`src/rtl/reg_write_scheduler.sv`:
```
// Two-port register-write scheduler: round-robin accept into a shared FIFO, one write per cycle out.
// Global writes (number[14]=0) only leave the FIFO inside the window opened by i_FrameStart.
module reg_write_scheduler #(
    parameter int DEPTH         = 8,
    parameter int GLOBAL_WINDOW = 4
) (
    input  logic                       i_Clock,
    input  logic                       i_Reset,
    input  logic                       i_A_Valid,
    output logic                       o_A_Ready,
    input  logic [14:0]                i_A_Number,
    input  logic [15:0]                i_A_Value,
    input  logic                       i_B_Valid,
    output logic                       o_B_Ready,
    input  logic [14:0]                i_B_Number,
    input  logic [15:0]                i_B_Value,
    input  logic                       i_FrameStart,
    output logic                       o_RegisterWriteEnable,
    output logic [14:0]                o_RegisterWriteNumber,
    output logic [15:0]                o_RegisterWriteValue,
    output logic [$clog2(DEPTH+1)-1:0] o_Pending
);

    localparam int PTR_W = $clog2(DEPTH);
    localparam int CNT_W = $clog2(DEPTH + 1);
    localparam int WIN_W = $clog2(GLOBAL_WINDOW + 1);

    // Storage is read asynchronously: the head's number[14] gates the pop in the same cycle.
    logic [14:0] num_mem [DEPTH];
    logic [15:0] val_mem [DEPTH];

    logic [PTR_W-1:0] wr_ptr_reg, wr_ptr_next;
    logic [PTR_W-1:0] rd_ptr_reg, rd_ptr_next;
    logic [CNT_W-1:0] count_reg, count_next;
    logic             prio_b_reg, prio_b_next;
    logic [WIN_W-1:0] win_reg, win_next;

    logic        full;
    logic        empty;
    logic        a_push;
    logic        b_push;
    logic        push;
    logic [14:0] push_num;
    logic [15:0] push_val;
    logic        win_active;
    logic [14:0] head_num;
    logic [15:0] head_val;
    logic        pop;

    assign full  = (count_reg == CNT_W'(DEPTH));
    assign empty = (count_reg == '0);

    assign o_A_Ready = !full && (!i_B_Valid || !prio_b_reg);
    assign o_B_Ready = !full && (!i_A_Valid ||  prio_b_reg);
    assign a_push    = i_A_Valid && o_A_Ready;
    assign b_push    = i_B_Valid && o_B_Ready;
    assign push      = a_push || b_push;
    assign push_num  = a_push ? i_A_Number : i_B_Number;
    assign push_val  = a_push ? i_A_Value  : i_B_Value;

    assign win_active = i_FrameStart || (win_reg != '0);
    assign head_num   = num_mem[rd_ptr_reg];
    assign head_val   = val_mem[rd_ptr_reg];
    // A blocked global head stalls everything behind it; strict order is kept on purpose.
    assign pop        = !empty && (head_num[14] || win_active);

    assign o_Pending = count_reg;

    always_comb begin
        wr_ptr_next = wr_ptr_reg;
        rd_ptr_next = rd_ptr_reg;
        count_next  = count_reg;
        prio_b_next = prio_b_reg;
        win_next    = win_reg;

        if (push) begin
            wr_ptr_next = wr_ptr_reg + PTR_W'(1);
        end
        if (pop) begin
            rd_ptr_next = rd_ptr_reg + PTR_W'(1);
        end
        case ({push, pop})
            2'b10:   count_next = count_reg + CNT_W'(1);
            2'b01:   count_next = count_reg - CNT_W'(1);
            default: count_next = count_reg;
        endcase

        // Priority only rotates on genuine contention that resulted in a grant.
        if (i_A_Valid && i_B_Valid && push) begin
            prio_b_next = !prio_b_reg;
        end

        if (i_FrameStart) begin
            win_next = WIN_W'(GLOBAL_WINDOW - 1);
        end else if (win_reg != '0) begin
            win_next = win_reg - WIN_W'(1);
        end
    end

    always_ff @(posedge i_Clock) begin
        if (i_Reset) begin
            wr_ptr_reg            <= '0;
            rd_ptr_reg            <= '0;
            count_reg             <= '0;
            prio_b_reg            <= 1'b0;
            win_reg               <= '0;
            o_RegisterWriteEnable <= 1'b0;
            o_RegisterWriteNumber <= '0;
            o_RegisterWriteValue  <= '0;
        end else begin
            wr_ptr_reg            <= wr_ptr_next;
            rd_ptr_reg            <= rd_ptr_next;
            count_reg             <= count_next;
            prio_b_reg            <= prio_b_next;
            win_reg               <= win_next;
            o_RegisterWriteEnable <= pop;
            if (pop) begin
                o_RegisterWriteNumber <= head_num;
                o_RegisterWriteValue  <= head_val;
            end
        end
    end

    // Entry contents need no reset: occupancy alone decides what is valid.
    always_ff @(posedge i_Clock) begin
        if (push && !i_Reset) begin
            num_mem[wr_ptr_reg] <= push_num;
            val_mem[wr_ptr_reg] <= push_val;
        end
    end

endmodule

```
`config.mk`:
```
export PLATFORM = ihp-sg13g2
export DESIGN_NAME = reg_write_scheduler
export DESIGN_NICKNAME = d
export VERILOG_FILES = /design/src/rtl/reg_write_scheduler.sv
export SDC_FILE = /design/constraint.sdc
export NUM_CORES = 1
export LEC_CHECK = 0
export BUFFER_PORTS_ARGS = -buffer_cell sg13g2_buf_4
export CAP_MARGIN = 10
export CORE_ASPECT_RATIO = 1.5
export CORE_UTILIZATION = 40
export CTS_CLUSTER_DIAMETER = 60
export DETAILED_ROUTE_END_ITERATION = 7
export GPL_TIMING_DRIVEN = 0
export SYNTH_ARGS = -nofsm -noshare
export SYNTH_HDL_FRONTEND = slang
export SYNTH_SLANG_ARGS = --single-unit
```
`constraint.sdc`:
```
create_clock -name i_Clock -period 2.8 [get_ports i_Clock]
set_input_delay 0.28 -clock i_Clock [delete_from_list [all_inputs] [get_ports i_Clock]]
set_output_delay 0.28 -clock i_Clock [all_outputs]
set_load 0.005 [all_outputs]
```
---- After elaboration in Yosys (flattened, before gate mapping) ----
Memory sizes are Yosys's and may differ from the RTL's. A register that Yosys moved wholly into a read port is not among the register bits.
Index checks and enable logic that the tools add are counted.
operators by class
  equal/unequal tests ..................... 3
  add/subtract/negate cells ............... 5
  reductions and logical operators ........ 24
  multiplexer cells ....................... 9
operator list
  kind                                                                 number
  16-bit two-way mux                                                   1
  15-bit two-way mux                                                   1
  1-bit logical AND                                                    8
  4-bit case mux with 2 select lines                                   1
  3-bit by 1-bit adder with 3-bit output (second input constant)       2
  1-bit zero test                                                      6
  3-bit two-way mux                                                    2
  1-bit logical OR                                                     5
  4-bit by 1-bit adder with 4-bit output (second input constant)       1
  4-bit == test (second input constant)                                1
  4-bit zero test                                                      1
  2-bit two-way mux                                                    2
  2-bit nonzero test                                                   2
  4-bit by 1-bit subtractor with 4-bit output (second input constant)  1
  3-bit nonzero test                                                   1
  3-bit by 1-bit subtractor with 3-bit output (second input constant)  1
  2-bit by 1-bit == test with 1-bit output (second input constant)     1
  2-bit == test (second input constant)                                1
  1-bit two-way mux                                                    2
  2-bit OR reduction                                                   1
word-level totals
  logic and storage cells ................. 51
  memories ................................ 2
  memory bits (writable) .................. 248
  flip-flop bits (word level) ............. 30
  bits of input ports ..................... 67
  output and inout bits ................... 38
memories
  memory   words  bits a word  rd ports  clocked after Yosys merged registers in  wr ports  line  RTL
  val_mem  8      16           1         1                                        1         30    logic [15:0] val_mem [DEPTH];
  num_mem  8      15           1         1                                        1         29    logic [14:0] num_mem [DEPTH];

---- Depth between registers and ports, before layout ----
Gate-level depths: netlist of run 1.
  word-level depth ........................ 8
  depth in mapped cells ................... 9
  gate-level depth less buffers ........... 5

---- Least setup slack after synthesis of run 1 ----
No wires, ideal clock.
  path type ............................... flip-flop to flip-flop
  start point ............................. register count_reg[0], in the netlist o_Pending[0]
  end point ............................... memory num_mem[0][0]
  setup slack ............................. 1,488 ps
  library setup time ...................... 123 ps
  period minus slack after synthesis ...... 1,312 ps
  path buffers ............................ 3
  arrival ................................. 1,189 ps
  stages on the path, launching flop included .. 9
  required time ........................... 2,677 ps
  cells stage by stage .................... dfrbpq_1 -> buf_8 -> nor3_2 -> a22oi_1 -> nand2_2 -> buf_8 -> mux2_2 -> buf_8 -> mux2_2
on the way
  longest elaborated chain between the ends .. 8
  elaborated cells between the ends (all ways) .. 11
  those cells by class .................... 1 x eq/ne; 3 x mux; 7 x reduce/logical
RTL lines
  element                                  line  RTL
  start, declared                          34    logic [CNT_W-1:0] count_reg, count_next;
  start signal, assigned                   113   count_reg <= count_next;
  4-bit == test *                          50    assign full = (count_reg == CNT_W'(DEPTH));
  1-bit zero test *                        53    assign o_A_Ready = !full && (!i_B_Valid || !prio_b_reg);
  1-bit logical AND *                      53
  net o_A_Ready                            10    output logic o_A_Ready,
  1-bit logical AND *                      55    assign a_push = i_A_Valid && o_A_Ready;
  1-bit logical OR                         57    assign push = a_push || b_push;
  1-bit logical AND                        126   if (push && !i_Reset) begin
  1-bit two-way mux                        126
  1-bit two-way mux (implied by the code)  127   num_mem[wr_ptr_reg] <= push_num;
  end, declared                            29
The timed path passes the listed nets; every way through them passes the cells marked *.

==> impl_metrics.ini, run 1 <==
[logic_synthesis]
synth-seq-area-share_pct = 55.13
synth.avg_cell_area_um2 = 27.75
synth_area_um2 = 26390
synth_cells = 951
synth_seq_cells = 297
synthDistinctLibCells = 31
synth_area_leaders = dfrbpq_1 55%, mux2_2 20%, mux4_1 8.8%
synth_top_area_cell = dfrbpq_1
netlist.area_leader.share_pct = 55.13
yosysWarnings = 1

[setup_path]
endpoint_kind = register
critPathMaxFanout = 8
setup.worst_path.start_class = register
critPathKind = reg -> reg
required_ns = 2.93
crit_arrival_ns = 2.39

[drt]
drtPass1Iterations = 4
wl_metal2_mm = 29.58
first_iter_violations = 383
dr.max_layer_used = Metal4
wl_mm = 49.83
wl_metal4_um = 417
vias_per_cell = 5.728
vias = 8369
avgRoutedWirePerCell_um = 34.11
wl_metal3_mm = 19.83
drc = 0
ant_nets = 0

[power]
leakage_nw = 2274
p_int_mw = 12.14
p_clk_share_pct = 26.2
p_sw_mw = 2.891
pwr-share-comb_pct = 21.4
switching_share_pct = 19.23
powerDensity_nw_per_um2 = 458.9
seqPwrFrac_pct = 52.4
ir_drop_v = 0.007102
p_total_mw = 15.04

[timing]
fin_setup_tns_ns = 0
slew_headroom_pct = 79.02
period_share_pct = 80.80
whs_ns = 0.1772
finalCriticalPeriod_ns = 2.262
max_freq_mhz = 442.0
setup_viol_count_final = 0
finClkSkew_ns = 0.008140
drv_slew = 0
worstMarginPinSlew_ns = 0.5260
hold_viol_final = 0
rsz0062_at_grt = false
drv_fanout = 0

[place]
numPortBuffers = 103
dp.final_hpwl_mm = 38.35
dpl_cell_area_um2 = 30440
place.gp.congestion = 0.4993

[floorplanning]
initial_core_util_pct = 40.69
die_x_um = 244.7
core_um2 = 64870
pin_count = 105
die_area_um2 = 85560
placementRows = 82
nWellTaps = 0
die_height_um = 349.6

[global_route]
grt_pass1_vias = 9236
grt_overflow = 0
track_usage_pct = 7.684
grt_pass1_wl_mm = 73.35
antenna_found_initial = 0
grt_max_degree = 9

[cts]
cts_max_level = 3
clockBufferDepth = 3
clk_latency_ns = 0.27
hold_buffers = 0
cts_buffers = 48
cts_sinks = 297
cts_root_buffer = buf_16
postCtsSetupBuffers = 0
cts_resized = 0
clk_pin_slew_ns = 0.02
cts_tree = built

[cells_and_area]
fin_area_um2 = 32760
fill_cells = 3465
largest_register_ffs = 128
antenna_cells = 0
regArea_um2 = 14550
multi_input_area_um2 = 10080
drive_above_1_share_pct = 35.59
reg_top3 = val_mem: 128 flops, num_mem: 120 flops, o_RegisterWriteValue: 16 flops
area_growth_pct = 24.13
fin_nets = 1523
mostFrequentLayoutCells = 297 x dfrbpq_1, 297 x tiehi, 271 x mux2_2, 109 x buf_4, 73 x buf_1
top_register = val_mem

[worst_hold_path]
hold_class = in -> reg

[run]
maxCapViolations = 0

[status]
status = complete, no violations
## kinds of logic (layout without fill, tap and decap cells)
| kind of cell | after synthesis | count (layout) | synth area share (%) |
|---|---|---|---|
| flops | 297 | 297 | 55.13 |
| compound gates | 16 | 16 | 0.5769 |
| other cells | 1 | 297 | 0.02750 |
| mux | 377 | 377 | 32.39 |
| buf+inv | 108 | 322 | 6.662 |
| xor+xnor | 7 | 7 | 0.3850 |
| simple gates | 145 | 145 | 4.826 |
## stage by stage
step | setup WS [ns] | cells | util, %
final | 0.5376 | 1461 | 50.50
after global routing | 0.2722 | 1461 | 50.50
after CTS | 0.4459 | 1461 | 50.50
after detailed placement | 0.5192 | 1406 | 46.93
after global placement | 1.149 | 1350 | 46.30
after floorplan | 1.488 | 1247 | -
## worst paths after layout
| kind | startpoint | end | slack [ns] | cells after the start |
|---|---|---|---|---|
| hold reg to reg | o_RegisterWriteValue[11]$_SDFFE_PP0P_ | o_RegisterWriteValue[11]$_SDFFE_PP0P_ | 0.31 | 2 |
| setup / recovery | register | o_RegisterWriteValue[14]$_SDFFE_PP0P_ | 0.54 | 11 |
| setup reg to reg | register | o_RegisterWriteValue[14]$_SDFFE_PP0P_ | 0.54 | 11 |
| hold / removal | i_FrameStart | win_reg[2]$_SDFFE_PP0P_ | 0.18 | 2 |
## cell type report
type	count	area share [%]
plain buffers	102	5.267
clock buffers	51	6.995
clock inverters	4	0.08307
inverters	6	0.09969
multi-input cells	545	30.76
flip-flops and latches	297	44.41
tie cells	297	6.580
repair buffers	159	5.804
## worst max-delay path: stages (launching register included)
cell      delay [ns]
dfrbpq_1        0.17
buf_1           0.10
buf_1           0.27
mux4_1          0.30
o21ai_1         0.14
buf_2           0.16
buf_8           0.10
buf_1           0.24
buf_8           0.17
buf_1           0.25
nor2_1          0.13
nor3_1          0.10
## per-layer routing
metal,track usage (%),up-vias
Metal1,-,4449
Metal4,0,0
Metal3,11.15,56
Metal2,20.40,3864
Metal5,0,-
## synthesized netlist by cell type (all sizes together)
cell,number
o21ai,5
xor2,2
dfrbpq,297
and2,2
mux4,61
or3,2
a22oi,4
tiehi,1
nor2,43
xnor2,5
nand2,10
nor3,35
mux2,316
nand2b,3
a21oi,7
and4,1
nand3,8
inv,6
nor2b,36
nor4,3
buf,102
or2,1
nand4,1
## power by group through the flow
stage,combinational [mW],sequential (mW),clock (mW)
after CTS,3.26,7.90,3.96
after detailed placement,3.24,7.94,0
after global placement,3.12,7.91,0
after global routing,3.48,7.99,4.12
after floorplan,2.32,7.77,0
final,3.22,7.89,3.93
Note: power is estimated with default switching activity, not from simulation.
==> inputs of run 2 (changes only) <==
clock period = 2.23 ns   (was 2.8 ns; I/O delays follow)
==> run 2 against run 1 <==
Register-to-register slack worse by 0.36 ns; critical path depth up 1; sequential share of layout area about the same; flip-flop and latch count unchanged; global-route usage unchanged; cell count unchanged; count of clock-buffer cells in the layout unchanged; critical path type unchanged; highest routed layer unchanged.
==> impl_metrics.ini, run 2 (same netlist as run 1, synthesis figures left out) <==
[run]
maxCapViolations = 0

[floorplanning]
core_um2 = 64870
nWellTaps = 0
die_x_um = 244.7
die_height_um = 349.6
die_area_um2 = 85560
placementRows = 82
initial_core_util_pct = 40.69
pin_count = 105

[setup_path]
crit_arrival_ns = 2.19
required_ns = 2.37
path_delay_family = buffers and inverters
critPathMaxFanout = 8
endpoint_kind = register
cp_slowest_cell = buf_1
cp_cell_sequence = buf_8, nor3_2, buf_1, a21oi_1, buf_4, buf_1, nor2b_2, nand3_1, buf_8, buf_8, buf_1, mux2_2
crit_buf_inv = 7
setup.worst_path.start_class = register
critPathKind = reg -> reg
slowest_delay_ns = 0.27

[timing]
drv_fanout = 0
setup_viol_count_final = 0
slew_headroom_pct = 79.22
fin_setup_tns_ns = 0
hold_viol_final = 0
fin_ws_ns = 0.1736
max_freq_mhz = 486.3
rsz0062_at_grt = false
finClkSkew_ns = 0.008419
finalCriticalPeriod_ns = 2.056
whs_ns = 0.1201
drv_slew = 0
worstMarginPinSlew_ns = 0.5210
period_share_pct = 92.22

[cts]
cts_buffers = 48
clk_latency_ns = 0.27
cts_tree = built
clk_pin_slew_ns = 0.03
clockBufferDepth = 3
cts_root_buffer = buf_16
postCtsSetupBuffers = 0
cts_sinks = 297
cts_max_level = 3

[global_route]
antenna_found_initial = 0
grt_pass1_wl_mm = 73.35
grt_pass1_vias = 9236
grt_max_degree = 9
grt_overflow = 0
track_usage_pct = 7.684

[place]
place_ws_ns = -0.05083
dp.final_hpwl_mm = 38.35
place.gp.congestion = 0.4993
dp_cells = 1406
numPortBuffers = 103

[drt]
ant_nets = 0
avgRoutedWirePerCell_um = 34.10
drtPass1Iterations = 4
vias_per_cell = 5.732
wl_metal4_um = 249
drc = 0
vias = 8375
first_iter_violations = 375
wl_metal2_mm = 29.78
wl_metal3_mm = 19.79
wl_mm = 49.82

[status]
status = complete, no violations

[power]
leakage_nw = 2274
ir_drop_v = 0.008907
powerDensity_nw_per_um2 = 576.2

[cells_and_area]
fin_nets = 1523
area_growth_pct = 24.16
fin_cells = 1461
mostFrequentLayoutCells = 297 x dfrbpq_1, 297 x tiehi, 271 x mux2_2, 109 x buf_4, 68 x buf_1
reg_top3 = val_mem: 128 flops, num_mem: 120 flops, o_RegisterWriteValue: 16 flops
drive_above_1_share_pct = 35.93
top_register = val_mem
largest_register_ffs = 128
antenna_cells = 0

[worst_hold_path]
hold_class = in -> reg
==> run 2: cell types whose count changed in the layout (fill, tap and decap cells not counted) <==
cell   before  now
buf_2      24   29
buf_1      73   68
==> run 2: stage by stage <==
step | utilization [%] | power [mW] | instance area [um2]
after CTS | 50.51 | 18.99 | 32770
after floorplan | - | 12.67 | 28540
after global routing | 50.52 | 19.57 | 32770
after detailed placement | 46.93 | 14.03 | 30440
after global placement | 46.30 | 13.85 | 30040
final | 50.52 | 18.88 | 32770
==> run 2: path summary, 6_finish.rpt <==
check / startpoint / to / slack [ns] / depth (start not counted)
max reg2reg: o_Pending[0]$_SDFFE_PP0P_ / num_mem[2][12]$_DFFE_PP_ / 0.17 / 12
min: i_FrameStart / win_reg[2]$_SDFFE_PP0P_ / 0.12 / 2
max: o_Pending[0]$_SDFFE_PP0P_ / num_mem[2][12]$_DFFE_PP_ / 0.17 / 12
min reg2reg: o_RegisterWriteValue[11]$_SDFFE_PP0P_ / o_RegisterWriteValue[11]$_SDFFE_PP0P_ / 0.31 / 2
==> run 2: repair_timing <==
action                     CTS  global route
gates resized for setup      4             1
setup endpoints to repair   14            12
hold buffers                 0             0
==> run 2: worst reg2reg max path: cells and delay by family, from the launching register on <==
kind | cells | stage delay [ns]
buf+inv | 7 | 0.99
simple gates | 3 | 0.38
mux | 1 | 0.23
flops | 1 | 0.21
compound gates | 1 | 0.11
==> run 2: area by class of cell <==
type | instances | area [um2]
multi-input combinational | 545 | 10080
sequential | 297 | 14550
clock buffer | 51 | 2292
buffer | 102 | 1725
timing repair buffer | 159 | 1911
clock inverter | 4 | 27.22
inverter | 6 | 32.66
fill | 3463 | 32100
tie | 297 | 2156
==> run 2: power by group <==
group / switching [mW] / total (mW) / internal [mW]
Combinational: 1.46 / 4.05 / 2.59
Clock: 1.63 / 4.94 / 3.30
Sequential: 0.544 / 9.90 / 9.36
Total: 3.63 / 18.9 / 15.2
==> run 2: layer usage <==
| layer | track usage (%) | vias to the layer above | part of all wire [%] |
|---|---|---|---|
| Metal3 | 11.15 | 50 | 40 |
| Metal1 | - | 4449 | - |
| Metal5 | 0 | - | 0 |
| Metal4 | 0 | 0 | 0.50 |
| Metal2 | 20.40 | 3876 | 60 |
==> inputs of run 3 (changes only) <==
ABC_AREA = 1   (was not set)
clock period = 1.7 ns   (was 2.23 ns; I/O delays follow)
==> run 3 against run 2 <==
Count of clock-buffer cells in the layout is 1 lower; wire length rose by 38%; die area down 1.8%; register-to-register slack worse by 0.08 ns; synthesized cell count increased by 63%; maximum frequency is 28% higher; core utilization grew 1.6 points; via count increased by 55%; cell count up 45%; critical path type unchanged; sequential share of layout area decreased by 0.32 points.
==> impl_metrics.ini, run 3 <==
[status]
status = complete, no violations

[cells_and_area]
fin_cells = 2112
drive_above_1_share_pct = 18.51
largest_register_ffs = 128
mostFrequentLayoutCells = 361 x o21ai_1, 297 x tiehi, 294 x dfrbpq_1, 268 x nand2_1, 139 x buf_4
area_growth_pct = 27.75
regArea_um2 = 14560
fin_nets = 2175
reg_top3 = val_mem: 128 flops, num_mem: 120 flops, o_RegisterWriteValue: 16 flops
antenna_cells = 0
multi_input_area_um2 = 9114
final_common_cell = o21ai_1
top_register = val_mem
fill_cells = 3612

[timing]
max_freq_mhz = 621.9
slew_headroom_pct = 86.38
worstMarginPinSlew_ns = 0.3416
period_share_pct = 94.59
finalCriticalPeriod_ns = 1.608
setup_viol_count_final = 0
drv_fanout = 0
finClkSkew_ns = 0.006941
drv_slew = 0
hold_viol_final = 0

[setup_path]
r2r_cells = 10
cp_common_cell = buf_4
required_ns = 1.84
endpoint_kind = register
r2r-start = rd_ptr_reg[0]$_SDFFE_PP0P_
r2r_slack_ns = 0.09
worstReg2RegEnd = o_RegisterWriteValue[1]$_SDFFE_PP0P_
crit_arrival_ns = 1.75
setup.worst_path.start_class = register
critPathKind = reg -> reg
cp_slowest_cell = nor4_1
critPathMaxFanout = 8
slowest_delay_ns = 0.20
cp_cell_sequence = buf_1, buf_4, buf_4, buf_1, buf_4, a21oi_1, nor4_1, a21oi_1, nand2_1, o21ai_1

[global_route]
grt_pass1_vias = 12426
grt_overflow = 0
grt_max_degree = 9
track_usage_pct = 10.61
antenna_found_initial = 0
grt_pass1_wl_mm = 98.89

[place]
dp_cells = 2049
dp.final_hpwl_mm = 53.21
numPortBuffers = 104
place.gp.congestion = 0.5040

[logic_synthesis]
synth.avg_cell_area_um2 = 16.68
synth.most_common_cell = o21ai_1
synthDistinctLibCells = 29
synth_area_um2 = 25840
synthTopCellsByCount = 361 x o21ai_1, 297 x dfrbpq_1, 274 x nand2_1, 103 x a21oi_1, 100 x nand2b_1
netlist.area_leader.share_pct = 56.30
synth_cells = 1549
yosysWarnings = 1
ys.flop_type = dfrbpq_1
synth-seq-area-share_pct = 56.30
synth_top_area_cell = dfrbpq_1
synth_seq_cells = 297
synth_area_leaders = dfrbpq_1 56%, o21ai_1 13%, nand2_1 7.7%

[drt]
avgRoutedWirePerCell_um = 32.58
wl_mm = 68.81
drc = 0
first_iter_violations = 1143
drtPass1Iterations = 5
vias_per_cell = 6.154
ant_nets = 0
vias = 12997

[power]
leakage_nw = 2098
p_total_mw = 26.28
powerDensity_nw_per_um2 = 795.9
ir_drop_v = 0.01762

[floorplanning]
nWellTaps = 0
die_area_um2 = 84000
die_x_um = 242.5
placementRows = 81
pin_count = 105
initial_core_util_pct = 40.80
die_height_um = 346.3
core_um2 = 63340

[cts]
cts_max_level = 3
cts_sinks = 297
clk_pin_slew_ns = 0.02
clockBufferDepth = 3
hold_buffers = 0
cts_tree = built
cts_root_buffer = buf_16
clk_latency_ns = 0.27
cts_buffers = 47

[worst_hold_path]
min_path_cells = 2
hold_class = in -> reg
worstHoldStart = i_FrameStart
whs_endpoint = win_reg[2]$_SDFFE_PP0P_

[run]
maxCapViolations = 0
[run 3: per-stage QoR]
stage	hold WS (ns)	area [um2]	utilization [%]	TNS, ns	worst slack [ns]
after global placement	0.2719	29500	46.58	-0.3281	-0.02905
after detailed placement	0.2793	30230	47.72	-39.95	-0.3429
after CTS	0.01701	32720	51.66	0	0.001321
after floorplan	0.2307	27990	-	0	0.4164
after global routing	0.01185	33020	52.12	-0.001177	-0.001177
final	0.05952	33020	52.12	0	0.09204
[run 3: worst max-delay path, delay by kind of cell (launching register included)]
family                 cells  cell delay [ns]
AND/OR/NAND/NOR            2             0.26
AO/OA/AOI/OAI              3             0.22
buffers and inverters      5             0.82
flip-flops                 1             0.17
[run 3: worst max-delay path by stage]
stage,slack (ns),startpoint,to,depth (start not counted)
after floorplan,0.42,o_Pending[0]$_SDFFE_PP0P_,o_Pending[3]$_SDFFE_PP0P_,12
after global placement,-0.03,o_Pending[0]$_SDFFE_PP0P_,num_mem[1][14]$_DFFE_PP_,9
after detailed placement,-0.34,register,o_RegisterWriteValue[2]$_SDFFE_PP0P_,14
after CTS,0.001,o_Pending[0]$_SDFFE_PP0P_,val_mem[0][5]$_DFFE_PP_,11
after global routing,-0.001,register,o_RegisterWriteNumber[13]$_SDFFE_PP0P_,11
final,0.09,rd_ptr_reg[0]$_SDFFE_PP0P_,o_RegisterWriteValue[1]$_SDFFE_PP0P_,10
[run 3: report_power, final]
| part | internal, mW | switching (mW) | total (mW) |
|---|---|---|---|
| combinational | 2.64 | 3.85 | 6.49 |
| clock | 4.24 | 2.14 | 6.38 |
| sequential | 12.6 | 0.765 | 13.4 |
| total | 19.5 | 6.76 | 26.3 |
[run 3: routing by layer]
metal / global-route usage (%) / vias to the layer above / wire [um]
Metal4: 0.9110 / 11 / 5879
Metal2: 28.98 / 6119 / 37550
Metal5: 0 / - / 94
Metal3: 14.01 / 621 / 25280
Metal1: - / 6246 / -
[run 3: layout make-up]
class | count | share of cell area (%)
Sequential cell | 297 | 44.08
Multi-Input combinational cell | 1019 | 27.60
Timing Repair Buffer | 214 | 7.963
Clock buffer | 50 | 6.803
Tie cell | 297 | 6.529
Buffer | 147 | 5.495
Inverter | 85 | 1.467
Clock inverter | 3 | 0.05495
[run 3: timing repair]
| action | in CTS | in global routing |
|---|---|---|
| endpoints found under the setup margin | 252 | 264 |
| setup buffers | 7 | 4 |
| pin swaps | 3 | 5 |
| resized for setup | 57 | 74 |
[run 3: cell families (layout without fill, tap and decap cells)]
| family | count (synthesis) | after routing | share of synthesized area, % |
|---|---|---|---|
| compound gates | 509 | 509 | 18.57 |
| xor+xnor | 3 | 3 | 0.1685 |
| buf+inv | 232 | 499 | 8.537 |
| flops | 297 | 297 | 56.30 |
| mux | 13 | 13 | 0.9127 |
| other cells | 1 | 297 | 0.02808 |
| simple gates | 494 | 494 | 15.49 |
